`config.mk`:
```
export PLATFORM = ihp-sg13g2
export DESIGN_NAME = register_block_seq
export DESIGN_NICKNAME = d
export VERILOG_FILES = /design/src/rtl/register_block_seq.sv
export SDC_FILE = /design/constraint.sdc
export NUM_CORES = 1
export LEC_CHECK = 0
export BUFFER_PORTS_ARGS = -buffer_cell sg13g2_buf_2
export CAP_MARGIN = 20
export CORE_MARGIN = 20
export CORE_UTILIZATION = 45
export CTS_BUF_LIST = sg13g2_buf_8
export DETAILED_ROUTE_END_ITERATION = 8
export PLACE_DENSITY = 0.68
export SLEW_MARGIN = 20
export SYNTH_ARGS = -nofsm -noshare
export SYNTH_HDL_FRONTEND = slang
export SYNTH_SLANG_ARGS = --single-unit
```
`constraint.sdc`:
```
create_clock -name Clk -period 1.3 [get_ports Clk]
set_input_delay 0.195 -clock Clk [delete_from_list [all_inputs] [get_ports Clk]]
set_output_delay 0.195 -clock Clk [all_outputs]
set_load 0.005 [all_outputs]
```
`src/rtl/register_block_seq.sv`:
```
// Z80 LDI/LDD/LDIR/LDDR sequencer: drives register-file strobes, ALU op and memory handshake.
// Optional macro REGISTER_BLOCK_SEQ_REFRESH_EN adds the PR_Inc_R refresh-increment output.
//
// state  | meaning
// IDLE   | waiting for Start
// RD     | read (HL), wait for MemAck
// WR     | write (DE), wait for MemAck
// UHL    | HL +/- 1
// UDE    | DE +/- 1
// UBC    | BC - 1, iteration counter - 1
// CHK    | write H/N/PV flags, decide loop / rewind / finish
// REW    | PC - 2 so the interrupted LDxR is refetched
// DONE   | one-cycle completion pulse
module register_block_seq #(
   parameter int MAX_WAIT = 15,
   parameter int CNT_W    = 16
) (
   input  logic             Clk,
   input  logic             Reset,
   input  logic             Start,
   input  logic             Repeat,
   input  logic             Decrement,
   input  logic [CNT_W-1:0] BC,
   input  logic             IntReq,
   input  logic             MemAck,
   output logic             MemRd,
   output logic             MemWr,
   output logic [1:0]       AddrSel,
   output logic             PI_ReadDtcs,
   output logic [2:0]       AluOp,
   output logic             PR_Write_H,
   output logic             PR_Write_L,
   output logic             PR_Write_D,
   output logic             PR_Write_E,
   output logic             PR_Write_B,
   output logic             PR_Write_C,
   output logic             PR_Write_PC_high,
   output logic             PR_Write_PC_low,
   output logic             PF_Write_H,
   output logic             PF_Write_N,
   output logic             PF_Write_PV,
   output logic             FlagPV,
   output logic             Busy,
   output logic             Done,
   output logic             Error
`ifdef REGISTER_BLOCK_SEQ_REFRESH_EN
   ,
   output logic             PR_Inc_R
`endif
);

   localparam int WAIT_W = (MAX_WAIT < 15) ? 4 : $clog2(MAX_WAIT + 1);

   typedef enum logic [3:0] {
      S_IDLE, S_RD, S_WR, S_UHL, S_UDE, S_UBC, S_CHK, S_REW, S_DONE
   } state_t;

   state_t             state_q, state_d;
   logic [CNT_W-1:0]   cnt_q, cnt_d;
   logic [WAIT_W-1:0]  wait_q, wait_d;
   logic               rep_q, rep_d;
   logic               dec_q, dec_d;

   logic               mem_rd_q, mem_rd_d;
   logic               mem_wr_q, mem_wr_d;
   logic [1:0]         addr_sel_q, addr_sel_d;
   logic [2:0]         alu_op_q, alu_op_d;
   logic               wr_h_q, wr_h_d, wr_l_q, wr_l_d;
   logic               wr_d_q, wr_d_d, wr_e_q, wr_e_d;
   logic               wr_b_q, wr_b_d, wr_c_q, wr_c_d;
   logic               wr_pch_q, wr_pch_d, wr_pcl_q, wr_pcl_d;
   logic               pf_wr_q, pf_wr_d;
   logic               flag_pv_q, flag_pv_d;
   logic               busy_q, busy_d;
   logic               done_q, done_d;
   logic               err_q, err_d;
   logic               inc_r_q, inc_r_d;

   // next-state, counters and latched op mode
   always_comb begin
      state_d = state_q;
      cnt_d   = cnt_q;
      wait_d  = wait_q;
      rep_d   = rep_q;
      dec_d   = dec_q;
      err_d   = 1'b0;
      case (state_q)
         S_IDLE: begin
            if (Start) begin
               state_d = S_RD;
               cnt_d   = BC;
               rep_d   = Repeat;
               dec_d   = Decrement;
               wait_d  = '0;
            end
         end
         S_RD, S_WR: begin
            if (MemAck) begin
               state_d = (state_q == S_RD) ? S_WR : S_UHL;
               wait_d  = '0;
            end else if (wait_q == WAIT_W'(MAX_WAIT - 1)) begin
               state_d = S_DONE;
               err_d   = 1'b1;
               wait_d  = '0;
            end else begin
               wait_d = wait_q + WAIT_W'(1);
            end
         end
         S_UHL: state_d = S_UDE;
         S_UDE: state_d = S_UBC;
         S_UBC: begin
            state_d = S_CHK;
            cnt_d   = cnt_q - CNT_W'(1);
         end
         S_CHK: begin
            if (rep_q && (cnt_q != '0)) begin
               state_d = IntReq ? S_REW : S_RD;
               wait_d  = '0;
            end else begin
               state_d = S_DONE;
            end
         end
         S_REW:   state_d = S_DONE;
         S_DONE:  state_d = S_IDLE;
         default: state_d = S_IDLE;
      endcase
   end

   // outputs decoded from the next state so they are registered and glitch-free
   always_comb begin
      mem_rd_d   = 1'b0;
      mem_wr_d   = 1'b0;
      addr_sel_d = 2'b00;
      alu_op_d   = 3'd0;
      wr_h_d     = 1'b0;
      wr_l_d     = 1'b0;
      wr_d_d     = 1'b0;
      wr_e_d     = 1'b0;
      wr_b_d     = 1'b0;
      wr_c_d     = 1'b0;
      wr_pch_d   = 1'b0;
      wr_pcl_d   = 1'b0;
      pf_wr_d    = 1'b0;
      flag_pv_d  = 1'b0;
      inc_r_d    = 1'b0;
      busy_d     = (state_d != S_IDLE);
      done_d     = (state_d == S_DONE);
      case (state_d)
         S_RD: begin
            mem_rd_d   = 1'b1;
            addr_sel_d = 2'b01;
         end
         S_WR: begin
            mem_wr_d   = 1'b1;
            addr_sel_d = 2'b10;
         end
         S_UHL: begin
            alu_op_d = dec_d ? 3'd2 : 3'd1;
            wr_h_d   = 1'b1;
            wr_l_d   = 1'b1;
         end
         S_UDE: begin
            alu_op_d = dec_d ? 3'd2 : 3'd1;
            wr_d_d   = 1'b1;
            wr_e_d   = 1'b1;
         end
         S_UBC: begin
            alu_op_d = 3'd2;
            wr_b_d   = 1'b1;
            wr_c_d   = 1'b1;
         end
         S_CHK: begin
            pf_wr_d   = 1'b1;
            flag_pv_d = (cnt_d != '0);
            inc_r_d   = rep_d && (cnt_d != '0);
         end
         S_REW: begin
            alu_op_d = 3'd3;
            wr_pch_d = 1'b1;
            wr_pcl_d = 1'b1;
         end
         default: ;
      endcase
   end

   always_ff @(posedge Clk or posedge Reset) begin
      if (Reset) begin
         state_q    <= S_IDLE;
         cnt_q      <= '0;
         wait_q     <= '0;
         rep_q      <= 1'b0;
         dec_q      <= 1'b0;
         mem_rd_q   <= 1'b0;
         mem_wr_q   <= 1'b0;
         addr_sel_q <= 2'b00;
         alu_op_q   <= 3'd0;
         wr_h_q     <= 1'b0;
         wr_l_q     <= 1'b0;
         wr_d_q     <= 1'b0;
         wr_e_q     <= 1'b0;
         wr_b_q     <= 1'b0;
         wr_c_q     <= 1'b0;
         wr_pch_q   <= 1'b0;
         wr_pcl_q   <= 1'b0;
         pf_wr_q    <= 1'b0;
         flag_pv_q  <= 1'b0;
         inc_r_q    <= 1'b0;
         busy_q     <= 1'b0;
         done_q     <= 1'b0;
         err_q      <= 1'b0;
      end else begin
         state_q    <= state_d;
         cnt_q      <= cnt_d;
         wait_q     <= wait_d;
         rep_q      <= rep_d;
         dec_q      <= dec_d;
         mem_rd_q   <= mem_rd_d;
         mem_wr_q   <= mem_wr_d;
         addr_sel_q <= addr_sel_d;
         alu_op_q   <= alu_op_d;
         wr_h_q     <= wr_h_d;
         wr_l_q     <= wr_l_d;
         wr_d_q     <= wr_d_d;
         wr_e_q     <= wr_e_d;
         wr_b_q     <= wr_b_d;
         wr_c_q     <= wr_c_d;
         wr_pch_q   <= wr_pch_d;
         wr_pcl_q   <= wr_pcl_d;
         pf_wr_q    <= pf_wr_d;
         flag_pv_q  <= flag_pv_d;
         inc_r_q    <= inc_r_d;
         busy_q     <= busy_d;
         done_q     <= done_d;
         err_q      <= err_d;
      end
   end

   assign MemRd            = mem_rd_q;
   assign MemWr            = mem_wr_q;
   assign AddrSel          = addr_sel_q;
   assign AluOp            = alu_op_q;
   assign PR_Write_H       = wr_h_q;
   assign PR_Write_L       = wr_l_q;
   assign PR_Write_D       = wr_d_q;
   assign PR_Write_E       = wr_e_q;
   assign PR_Write_B       = wr_b_q;
   assign PR_Write_C       = wr_c_q;
   assign PR_Write_PC_high = wr_pch_q;
   assign PR_Write_PC_low  = wr_pcl_q;
   assign PF_Write_H       = pf_wr_q;
   assign PF_Write_N       = pf_wr_q;
   assign PF_Write_PV      = pf_wr_q;
   assign FlagPV           = flag_pv_q;
   assign Busy             = busy_q;
   assign Done             = done_q;
   assign Error            = err_q;

   // the data latch must fire in the same cycle MemAck arrives, so it cannot be registered
   assign PI_ReadDtcs = (state_q == S_RD) && MemAck;

`ifdef REGISTER_BLOCK_SEQ_REFRESH_EN
   assign PR_Inc_R = inc_r_q;
`else
   logic unused_inc_r;
   assign unused_inc_r = inc_r_q;
`endif

endmodule

```
# Word level (Yosys, flattened, before mapping)
# Cells that the tools add are included.
[op_classes]
n_eq_ne = 18
n_shift = 0
n_div = 0
n_addsub = 2
order_cmp = 0
n_mux = 30
n_reduce_logical = 11
n_mul = 0
bitwise_logic = 0
[ops]
columns = ["op", "n"]
rows = [
  ["$eq 4x3->1 const B", 8],
  ["$mux 4", 8],
  ["$pmux 16 s2", 1],
  ["$reduce_bool 16->1", 2],
  ["$pmux 4 s7", 1],
  ["$eq 4x2->1 const B", 4],
  ["$mux 16", 1],
  ["$sub 16x1->16 const B", 1],
  ["$mux 1", 14],
  ["$pmux 4 s3", 1],
  ["$eq 4x1->1 const B", 2],
  ["$eq 4x4->1 const B", 2],
  ["$pmux 2 s3", 1],
  ["$add 4x1->4 const B", 1],
  ["$logic_not 4->1", 1],
  ["$ne 2x2->1 const B", 2],
  ["$pmux 2 s2", 1],
  ["$reduce_bool 4->1", 1],
  ["$reduce_or 2->1", 2],
  ["$mux 3", 1],
  ["$reduce_and 3->1", 1],
  ["$reduce_bool 3->1", 1],
  ["$logic_and 1x1->1", 2],
  ["$mux 2", 1],
  ["$reduce_and 2->1", 1],
]
[word_totals]
latch_bits = 0
memories = 0
mem_bits_rw = 0
romBits = 0
wordCells = 79
in_bits = 23
output_inout_bits = 23
ff_bits = 42

# Logic depth before layout (Yosys ltp)
# Gate-level depths: netlist of run 1.
[logic_depth]
depth_word = 7
mapped_depth = 9

# Least setup slack after synthesis of run 1
# OpenSTA, ideal clock, no wires.
[synth_timing]
kind = "flip-flop to flip-flop"
from = "register state_q[1]"
to = "register flag_pv_q (netlist: FlagPV)"
setup_slack_ns = -0.099
stages_incl_launch_ff = 10
t_arrival_ns = 1.272
n_path_buf = 2
setup_time_ns = 0.126
required_time_ns = 1.174
cell_sequence = "dfrbpq_1 > buf_8 > nor4_2 > and2_1 > buf_8 > nor2_1 > a221oi_1 > nand4_1 > nor4_2 > a21oi_1"
[synth_via]
elab_chain_cells = 6
word_cells_on_any_way = 18
classes_between = "8 x eq/ne; 7 x mux; 3 x reduce/logical"
[synth_lines]
columns = ["item", "line_no", "text"]
rows = [
  ["from (decl)", "58", "state_t state_q, state_d;"],
  ["from (signal assigned)", "212", "state_q <= state_d;"],
  ["$eq 4x1->1", "87, 99", ""],
  ["$mux 1", "99", "state_d = (state_q == S_RD) ? S_WR : S_UHL;"],
  ["$mux 4", "98", "if (MemAck) begin"],
  ["$pmux 4 s7", "87", "case (state_q)"],
  ["$eq 4x3->1", "148", "case (state_d)"],
  ["$mux 1 *", "148", ""],
  ["named net flag_pv_d", "73", "logic flag_pv_q, flag_pv_d;"],
  ["to (signal assigned)", "230", "flag_pv_q <= flag_pv_d;"],
  ["to (decl)", "73", ""],
]
# The timed path passes the listed nets; every way through them passes the cells marked *.
# A chain may end at the register's enable or synchronous reset.

# Worst setup path in the final report of run 1
[layout_timing]
from = "register state_q[2]"
to = "register flag_pv_q (netlist: FlagPV)"
# The elaborated chain is that of the path after synthesis.

==> results of run 1 <==
## cells by family (layout without fill, tap and decap cells)
logic type	count (synthesis)	after routing
muxes	2	2
AOI/OAI and AO/OA	47	47
and+or+nand+nor	104	104
buffers and inverters	43	182
DFF	38	38
other	1	1
xor gates and xnor gates	1	1
## Yosys cell counts, types with 3 or more instances
library cell  count  area [um2]
a21o_1            3       38.10
a21oi_1           9       81.65
a221oi_1          8       116.1
a22oi_1           8       86.79
and2_1            8       72.58
and3_1            3       38.10
buf_1            10       72.58
buf_8             3       70.76
dfrbpq_1         38        1862
inv_1            27       147.0
nand2_1          16       116.1
nand2b_1         11       99.79
nand3_1           6       54.43
nand3b_1          5       63.50
nand4_1           4       43.55
nor2_1            9       65.32
nor2b_1           3       27.22
nor3_1           12       108.9
nor4_1            7       76.20
nor4_2            3       65.32
o21ai_1          19       172.4
or2_1             4       36.29
or3_1             3       38.10
or4_1             4       58.06
## report_power, final
part	internal (mW)	switching [mW]
clock network	0.511	0.297
logic	1.02	1.05
registers	2.20	0.176
## area by class of cell
cell class / count / area share
Clock buffer: 9 / 0.04124
Timing Repair Buffer: 144 / 0.2369
Clock inverter: 2 / 0.002115
Multi-Input combinational cell: 154 / 0.3268
Tie cell: 1 / 0.001410
Inverter: 27 / 0.02855
Sequential cell: 38 / 0.3631
## registers in the layout (all words and copies together), names as in the netlist, 2 cells and up
name	flops
AddrSel	2
state_q	3
AluOp	2
cnt_q	16
wait_q	4
## critical path, cell delays in order, from the launching register on
cell and delay [ps]:
dfrbpq_1 220, buf_8 100, nor2b_2 140, and4_1 210, a221oi_1 120, nor4_2 150, nand4_1 180, nor4_2 140
a21oi_1 80
## timing repair
action	in CTS	in global routing
setup endpoints to repair	8	20
setup buffers	11	6
resized for setup	10	24
pin swaps	16	14
## how the worst min path moves through the flow
stage                                    from                    to  slack [ps]  depth (start not counted)
after global routing                   Repeat     rep_q$_DFFE_PP0P_         180                          3
final                                  Repeat     rep_q$_DFFE_PP0P_         180                          3
after detailed placement  cnt_q[14]$_DFF_PP0_   cnt_q[14]$_DFF_PP0_         330                          2
after global placement    cnt_q[14]$_DFF_PP0_   cnt_q[14]$_DFF_PP0_         330                          2
after CTS                              Repeat     rep_q$_DFFE_PP0P_         180                          3
after floorplan                        MemAck  PR_Write_L$_DFF_PP0_         290                          2
## metal layers
layer,track usage,vias to the layer above,share of wire
Metal3,0.1086,51,0.46
Metal5,0,-,0
Metal1,-,1135,-
Metal4,0,0,0.034
Metal2,0.1679,937,0.50
## through the flow
step,TNS (ps),cells
6_report,-564.9,375
4_1_cts,-280.1,371
3_5_place_dp,-469.9,349
3_3_place_gp,-314.8,349
2_1_floorplan,-92.16,236
5_1_grt,-1850,375
==> results_dict.tcl, run 1 <==
set metrics [dict create \
    first_pass_iters 4 \
    reg2reg_slack_ps -180 \
    violations "setup timing" \
    rsz0062_at_grt "yes" \
    fin_util 0.6492 \
    cts_root_buf "buf_8" \
    grt_max_degree 9 \
    yosysWarnings 1 \
    grt_pass1_wl_mm 13.04 \
    synth_comb_area_leader "simple AND/OR/NAND/NOR gates" \
    nWellTaps 0 \
    antenna_found_initial 0 \
    synthMuxAreaShare 0.009579 \
    endpoint_kind "register" \
    max_freq_ghz 0.6771 \
    hpwlAfterDp_mm 6.536 \
    regArea_um2 1869 \
    synth_flop_cell "dfrbpq_1" \
    critPathKind "reg -> reg" \
    num_io_pins 46 \
    clk_latency_ps 170 \
    die_w_um 131.8 \
    max_cap_viol_count 0 \
    peakVddDrop_uv 10100 \
    clkSinkCount 38 \
    placed_area_um2 4650 \
    cp.arrival_ps 1520 \
    drt_iter0_markers 99 \
    ys_types 33 \
    nets 398 \
    crit-reg2reg-capture "FlagPV$_DFF_PP0_" \
    core-area_um2 7929 \
    synthSimpleGateAreaFrac 0.2759 \
    cp-startpoint "state_q[2]$_DFF_PP0_" \
    grt_pass1_vias 2172 \
    avgSynthCellArea_um2 16.05 \
    drt_wl_total_mm 8.256 \
    drv_fanout 0 \
    post_drt_wl_per_cell_um 22.02 \
    finalMaxSlewViolations 0 \
    fp.dieH_um 131.8 \
    wl_metal2_mm 4.168 \
    drc 0 \
    syn_inst 236 \
    cts_hold_buf 0 \
    post-place-ws_ps -203.2 \
    fillers 410 \
    cts_buffer_depth 2 \
    period_share 1.136 \
    numCtsBuffers 9 \
    dieArea_um2 17360 \
    cp_data_required_time_ps 1350 \
    status "finished, violations left" \
    n_antenna_cell 0 \
    track_usage 0.06732 \
    gp_congestion 0.5055 \
    drt-vias-per-instance 5.661 \
    r2r-start "state_q[2]$_DFF_PP0_" \
    total_power_mw 5.257 \
    hold_viol 0 \
    dr_wl_metal4_um 279 \
    port_buffers 44 \
    max-slew-margin-rel 0.8898 \
    endpoint "FlagPV$_DFF_PP0_" \
    holdCritPathClass "in -> reg" \
    holdWs_ps 184.3 \
    clock_skew_ps 2.152 \
    worstMarginPinSlew_ps 276.4 \
    syn-num-nets 259 \
    yosysSeqAreaShare 0.4914 \
    clk_pin_slew_ps 30 \
    grt-ovfl-total 0 \
    multi_input_area_um2 1682 \
    start_kind "register" \
    final_common_cell "buf_1" \
    num_vias 2123 \
    critical_path.max_fanout 5 \
    period_needed_ps 1477 \
    p_per_area_nw_per_um2 1021 \
    htreeDepth 3 \
    synth_area_um2 3788 \
    layout_common_cells "buf_1, buf_2, dfrbpq_1" \
    power.leakage_nw 206.6 \
    initial_utilization 0.4778 \
    ant_nets 0 \
    cts_tree "done" \
    synthToLayoutAreaGrowth_pct 35.87 \
    reg2reg_depth 8 \
    rows 23 \
    fin_area_um2 5147 \
    setup_viol 9 \
    synth-compound-area-share 0.1307 \
    wl_metal3_mm 3.808 \
    ys_ff_latch 38 \
    synthXorXnorAreaFrac 0.003832 \
    final_layout_size_suffix_gt1_frac 0.2560 \
    timing.final.ws_setup_ps -176.9 \
]
Power figures use the tool's default switching activity.
==> run 2, diff against run 1 <==
CAP_MARGIN = 40   (was 20)
PLACE_DENSITY = 0.65   (was 0.68)
SLEW_MARGIN = unset   (was 20)
clock period = 1.52 ns   (was 1.3 ns; I/O delays follow)
==> run 2 against run 1 <==
The flow now finishes without violations. Clock skew increased by 1.2 ps. Largest power group unchanged. Critical path type unchanged. Via count decreased by 7.4%. Non-clock buffer count decreased by 57. Critical path depth unchanged. Core utilization decreased by 6.7 points.
==> results_dict.tcl, run 2 (synthesis results as in run 1) <==
set metrics [dict create \
    wl_metal3_mm 3.718 \
    synthToLayoutAreaGrowth_pct 21.79 \
    rsz0062_at_grt "yes" \
    hpwlAfterDp_mm 6.093 \
    first_pass_iters 4 \
    cp-startpoint "state_q[1]$_DFF_PP0_" \
    post_drt_wl_per_cell_um 24.30 \
    nets 341 \
    num_vias 1966 \
    cp_data_required_time_ps 1570 \
    drt-vias-per-instance 6.182 \
    status "finished, final reports clean" \
    holdCritPathClass "in -> reg" \
    die_w_um 131.8 \
    clock_skew_ps 3.357 \
    setup_viol 0 \
    grt_pass1_wl_mm 12.23 \
    cp.arrival_ps 1490 \
    top_regs "cnt_q: 16 flops, wait_q: 4 flops, state_q: 3 flops" \
    p_per_area_nw_per_um2 892.9 \
    clkSinkCount 38 \
    period_needed_ps 1446 \
    drv_fanout 0 \
    clk_latency_ps 170 \
    final_layout_size_suffix_gt1_frac 0.2296 \
    timing.final.ws_setup_ps 74.15 \
    drc 0 \
    drt_wl_total_mm 7.726 \
    largest_register "cnt_q" \
    num_io_pins 46 \
    reg2reg_slack_ps 70 \
    post-place-ws_ps -24.40 \
    dieArea_um2 17360 \
    crit-reg2reg-capture "FlagPV$_DFF_PP0_" \
    r2r-start "state_q[1]$_DFF_PP0_" \
    largest_reg_flops 16 \
    numCtsBuffers 9 \
    grt-ovfl-total 0 \
    n_antenna_cell 0 \
    endpoint_kind "register" \
    layout_common_cells "buf_2, dfrbpq_1, buf_1" \
    reg2reg_depth 8 \
    holdWs_ps 234.6 \
    port_buffers 44 \
    ant_nets 0 \
    cts_tree "done" \
    initial_utilization 0.4778 \
    critical_path.max_fanout 8 \
    drt_iter0_markers 120 \
    gp_congestion 0.5045 \
    track_usage 0.06331 \
    fin_util 0.5819 \
    hold_viol 0 \
    rows 23 \
    max_freq_ghz 0.6916 \
    power.leakage_nw 231.4 \
    grt_max_degree 9 \
    peakVddDrop_uv 6452 \
    antenna_found_initial 0 \
    cts_buffer_depth 2 \
    max_cap_viol_count 0 \
    finalSetupTns_ps 0 \
    grt_pass1_vias 2009 \
    fp.dieH_um 131.8 \
    worstMarginPinSlew_ps 304.3 \
    core-area_um2 7929 \
    clk_pin_slew_ps 30 \
    endpoint "FlagPV$_DFF_PP0_" \
    max-slew-margin-rel 0.8786 \
    critPathKind "reg -> reg" \
    nWellTaps 0 \
    cts_root_buf "buf_8" \
    dr_wl_metal4_um 146 \
    period_share 0.9512 \
    finalMaxSlewViolations 0 \
    cts_hold_buf 0 \
    wl_metal2_mm 3.861 \
    total_power_mw 4.120 \
    final_common_cell "buf_2" \
    htreeDepth 3 \
    start_kind "register" \
]
-- run 2: what timing repair did --
action | 4_1_cts | 5_1_grt
gates resized for setup | 2 | 5
pin swaps | 0 | 10
setup buffers | 0 | 10
setup endpoints to repair | 1 | 3
-- run 2: layout make-up --
class / count / area [um2]
inverter: 27 / 147.0
timing repair buffer: 87 / 738.5
multi-input combinational: 154 / 1635
tie: 1 / 7.258
clock buffer: 9 / 212.3
fill: 447 / 3315
sequential: 38 / 1863
clock inverter: 2 / 10.89
-- run 2: metrics by stage --
step	area, um2	instances
2_1_floorplan	3788	236
3_3_place_gp	4271	297
3_5_place_dp	4271	297
4_1_cts	4512	308
5_1_grt	4614	318
6_report	4614	318
-- run 2: power by group --
group	internal, mW	switching, mW
clock network	0.438	0.258
registers	1.88	0.187
logic	0.613	0.746
-- run 2: how the worst min path moves through the flow --
stage,start,to,depth (start not counted)
floorplan,cnt_q[14]$_DFF_PP0_,cnt_q[14]$_DFF_PP0_,2
global placement,cnt_q[14]$_DFF_PP0_,cnt_q[14]$_DFF_PP0_,2
detailed placement,cnt_q[14]$_DFF_PP0_,cnt_q[14]$_DFF_PP0_,2
CTS,Repeat,rep_q$_DFFE_PP0P_,3
global route,Repeat,rep_q$_DFFE_PP0P_,3
finish,Repeat,rep_q$_DFFE_PP0P_,3
-- run 2: routing by layer --
layer | GRT usage | share of wire | vias up
Metal1 | - | - | 1017
Metal2 | 0.1520 | 0.50 | 923
Metal3 | 0.1066 | 0.48 | 26
Metal4 | 0 | 0.019 | 0
Metal5 | 0 | 0 | -
-- run 2: worst max-delay path: stages (launching register included) --
cell,delay (ps)
dfrbpq_1,180
buf_2,120
nand2b_1,180
nor3_2,160
nand2b_1,80
a221oi_1,200
nand4_1,200
nor4_2,130
a21oi_1,80
==> run 3, diff against run 2 <==
CORE_ASPECT_RATIO = 1.4   (was unset)
RECOVER_POWER = 25   (was unset)
==> run 3 against run 2 <==
Critical path depth unchanged. Sequential power about the same. Total power increased by 1.4%. Critical path type unchanged. Critical endpoint unchanged.
==> results_dict.tcl, run 3 (synthesis results as in run 1) <==
set metrics [dict create \
    status "finished, final reports clean" \
    drt_iter0_markers 91 \
    cp_common_cell "nor4_2" \
    placed_area_um2 4291 \
    clk_pin_slew_ps 30 \
    p_per_area_nw_per_um2 901.4 \
    numCtsBuffers 9 \
    synthToLayoutAreaGrowth_pct 22.32 \
    drv_fanout 0 \
    period_needed_ps 1468 \
    multi_input_area_um2 1638 \
    wl_metal3_mm 2.956 \
    final_cells 321 \
    hold_depth 3 \
    crit-reg2reg-capture "FlagPV$_DFF_PP0_" \
    initial_utilization 0.4632 \
    cts_tree "done" \
    dr_wl_metal4_um 547 \
    grt_pass1_vias 1871 \
    fp.dieH_um 148.6 \
    setup_viol 0 \
    hold_viol 0 \
    dieArea_um2 17460 \
    hp-start "Repeat" \
    max_freq_ghz 0.6811 \
    cp_slowest_cell "a221oi_1" \
    slowest_delay_ps 210 \
    cp_data_required_time_ps 1570 \
    largest_register "cnt_q" \
    clkSinkCount 38 \
    fin_util 0.5665 \
    critPathKind "reg -> reg" \
    ant_nets 0 \
    drt_wl_total_mm 8.047 \
    period_share 0.9660 \
    reg2reg_slack_ps 50 \
    final_layout_size_suffix_gt1_frac 0.2243 \
    post-place-ws_ps 11.70 \
    path_delay_family "simple AND/OR/NAND/NOR gates" \
    r2r-start "cnt_q[6]$_DFF_PP0_" \
    worst-path-buf-inv 1 \
    nWellTaps 0 \
    die_w_um 117.5 \
    top_layer_used "Metal5" \
    reg2reg_depth 8 \
    grt-ovfl-total 0 \
    max-slew-margin-rel 0.8710 \
    first_pass_iters 4 \
    endpoint_kind "register" \
    hpwlAfterDp_mm 6.420 \
    timing.final.ws_setup_ps 51.74 \
    core-area_um2 8179 \
    layout_common_cells "buf_1, buf_2, dfrbpq_1" \
    rsz0062_at_grt "yes" \
    drc 0 \
    finalMaxSlewViolations 0 \
    post_drt_wl_per_cell_um 25.07 \
    cts_buffer_depth 2 \
    num_vias 1994 \
    total_power_mw 4.177 \
    power.leakage_nw 244.5 \
    grt_max_degree 9 \
    cp.arrival_ps 1520 \
    antenna_found_initial 0 \
    dp_cells 301 \
    holdWs_ps 218.9 \
    nets 344 \
    start_kind "register" \
    fin_area_um2 4634 \
    regArea_um2 1867 \
    grt_pass1_wl_mm 11.88 \
    top_regs "cnt_q: 16 flops, wait_q: 4 flops, state_q: 3 flops" \
    max_cap_viol_count 0 \
    finalSetupTns_ps 0 \
    peakVddDrop_uv 7464 \
    holdCritPathClass "in -> reg" \
    crit_chain "nor4_2 > buf_1 > nand3_1 > xnor2_1 > a221oi_1 > nand4_1 > nor4_2 > a21oi_1" \
    n_antenna_cell 0 \
    drt-vias-per-instance 6.212 \
    largest_reg_flops 16 \
    track_usage 0.06365 \
    fillers 461 \
    clock_skew_ps 3.956 \
    min_to "rep_q$_DFFE_PP0P_" \
    clk_latency_ps 170 \
    worstMarginPinSlew_ps 323.5 \
    rows 28 \
    port_buffers 44 \
    num_io_pins 46 \
    gp_congestion 0.4999 \
    critical_path.max_fanout 3 \
    cts_root_buf "buf_8" \
    htreeDepth 3 \
    final_common_cell "buf_1" \
    wl_metal2_mm 4.536 \
]
## run 3: report_power, final
group,switching [mW],internal [mW]
sequential,0.167,1.88
clock,0.261,0.438
combinational,0.791,0.639
total,1.22,2.96
## run 3: worst reg2reg max path: stages (launching register included)
cell	delay, ps
dfrbpq_1	200
nor4_2	190
buf_1	120
nand3_1	110
xnor2_1	140
a221oi_1	210
nand4_1	170
nor4_2	110
a21oi_1	80
## run 3: worst max-delay path by stage
stage / startpoint / end / slack [ps] / cells past startpoint
3_5_place_dp: state_q[1]$_DFF_PP0_ / FlagPV$_DFF_PP0_ / 10 / 8
3_3_place_gp: state_q[1]$_DFF_PP0_ / FlagPV$_DFF_PP0_ / 20 / 8
5_1_grt: cnt_q[6]$_DFF_PP0_ / FlagPV$_DFF_PP0_ / -50 / 8
4_1_cts: state_q[2]$_DFF_PP0_ / FlagPV$_DFF_PP0_ / 10 / 9
6_report: cnt_q[6]$_DFF_PP0_ / FlagPV$_DFF_PP0_ / 50 / 8
2_1_floorplan: state_q[1]$_DFF_PP0_ / FlagPV$_DFF_PP0_ / 120 / 9
## run 3: routing by layer
metal	vias to the layer above	GRT usage
Metal5	-	0
Metal3	87	0.08050
Metal1	1027	-
Metal4	2	0.004713
Metal2	878	0.1849
## run 3: area by class of cell
class                   instances  share of cell area
multi-input cells             154              0.3536
clock buffers                   9             0.04581
tie cells                       1            0.001566
inverters                      27             0.03211
repair buffers                 90              0.1617
flip-flops and latches         38              0.4029
clock inverters                 2            0.002349
## run 3: timing repair
item,4_1_cts,5_1_grt
gates resized for setup,1,14
pin swaps,0,10
hold buffers,0,0
setup endpoints to repair,1,1
setup buffers,0,9
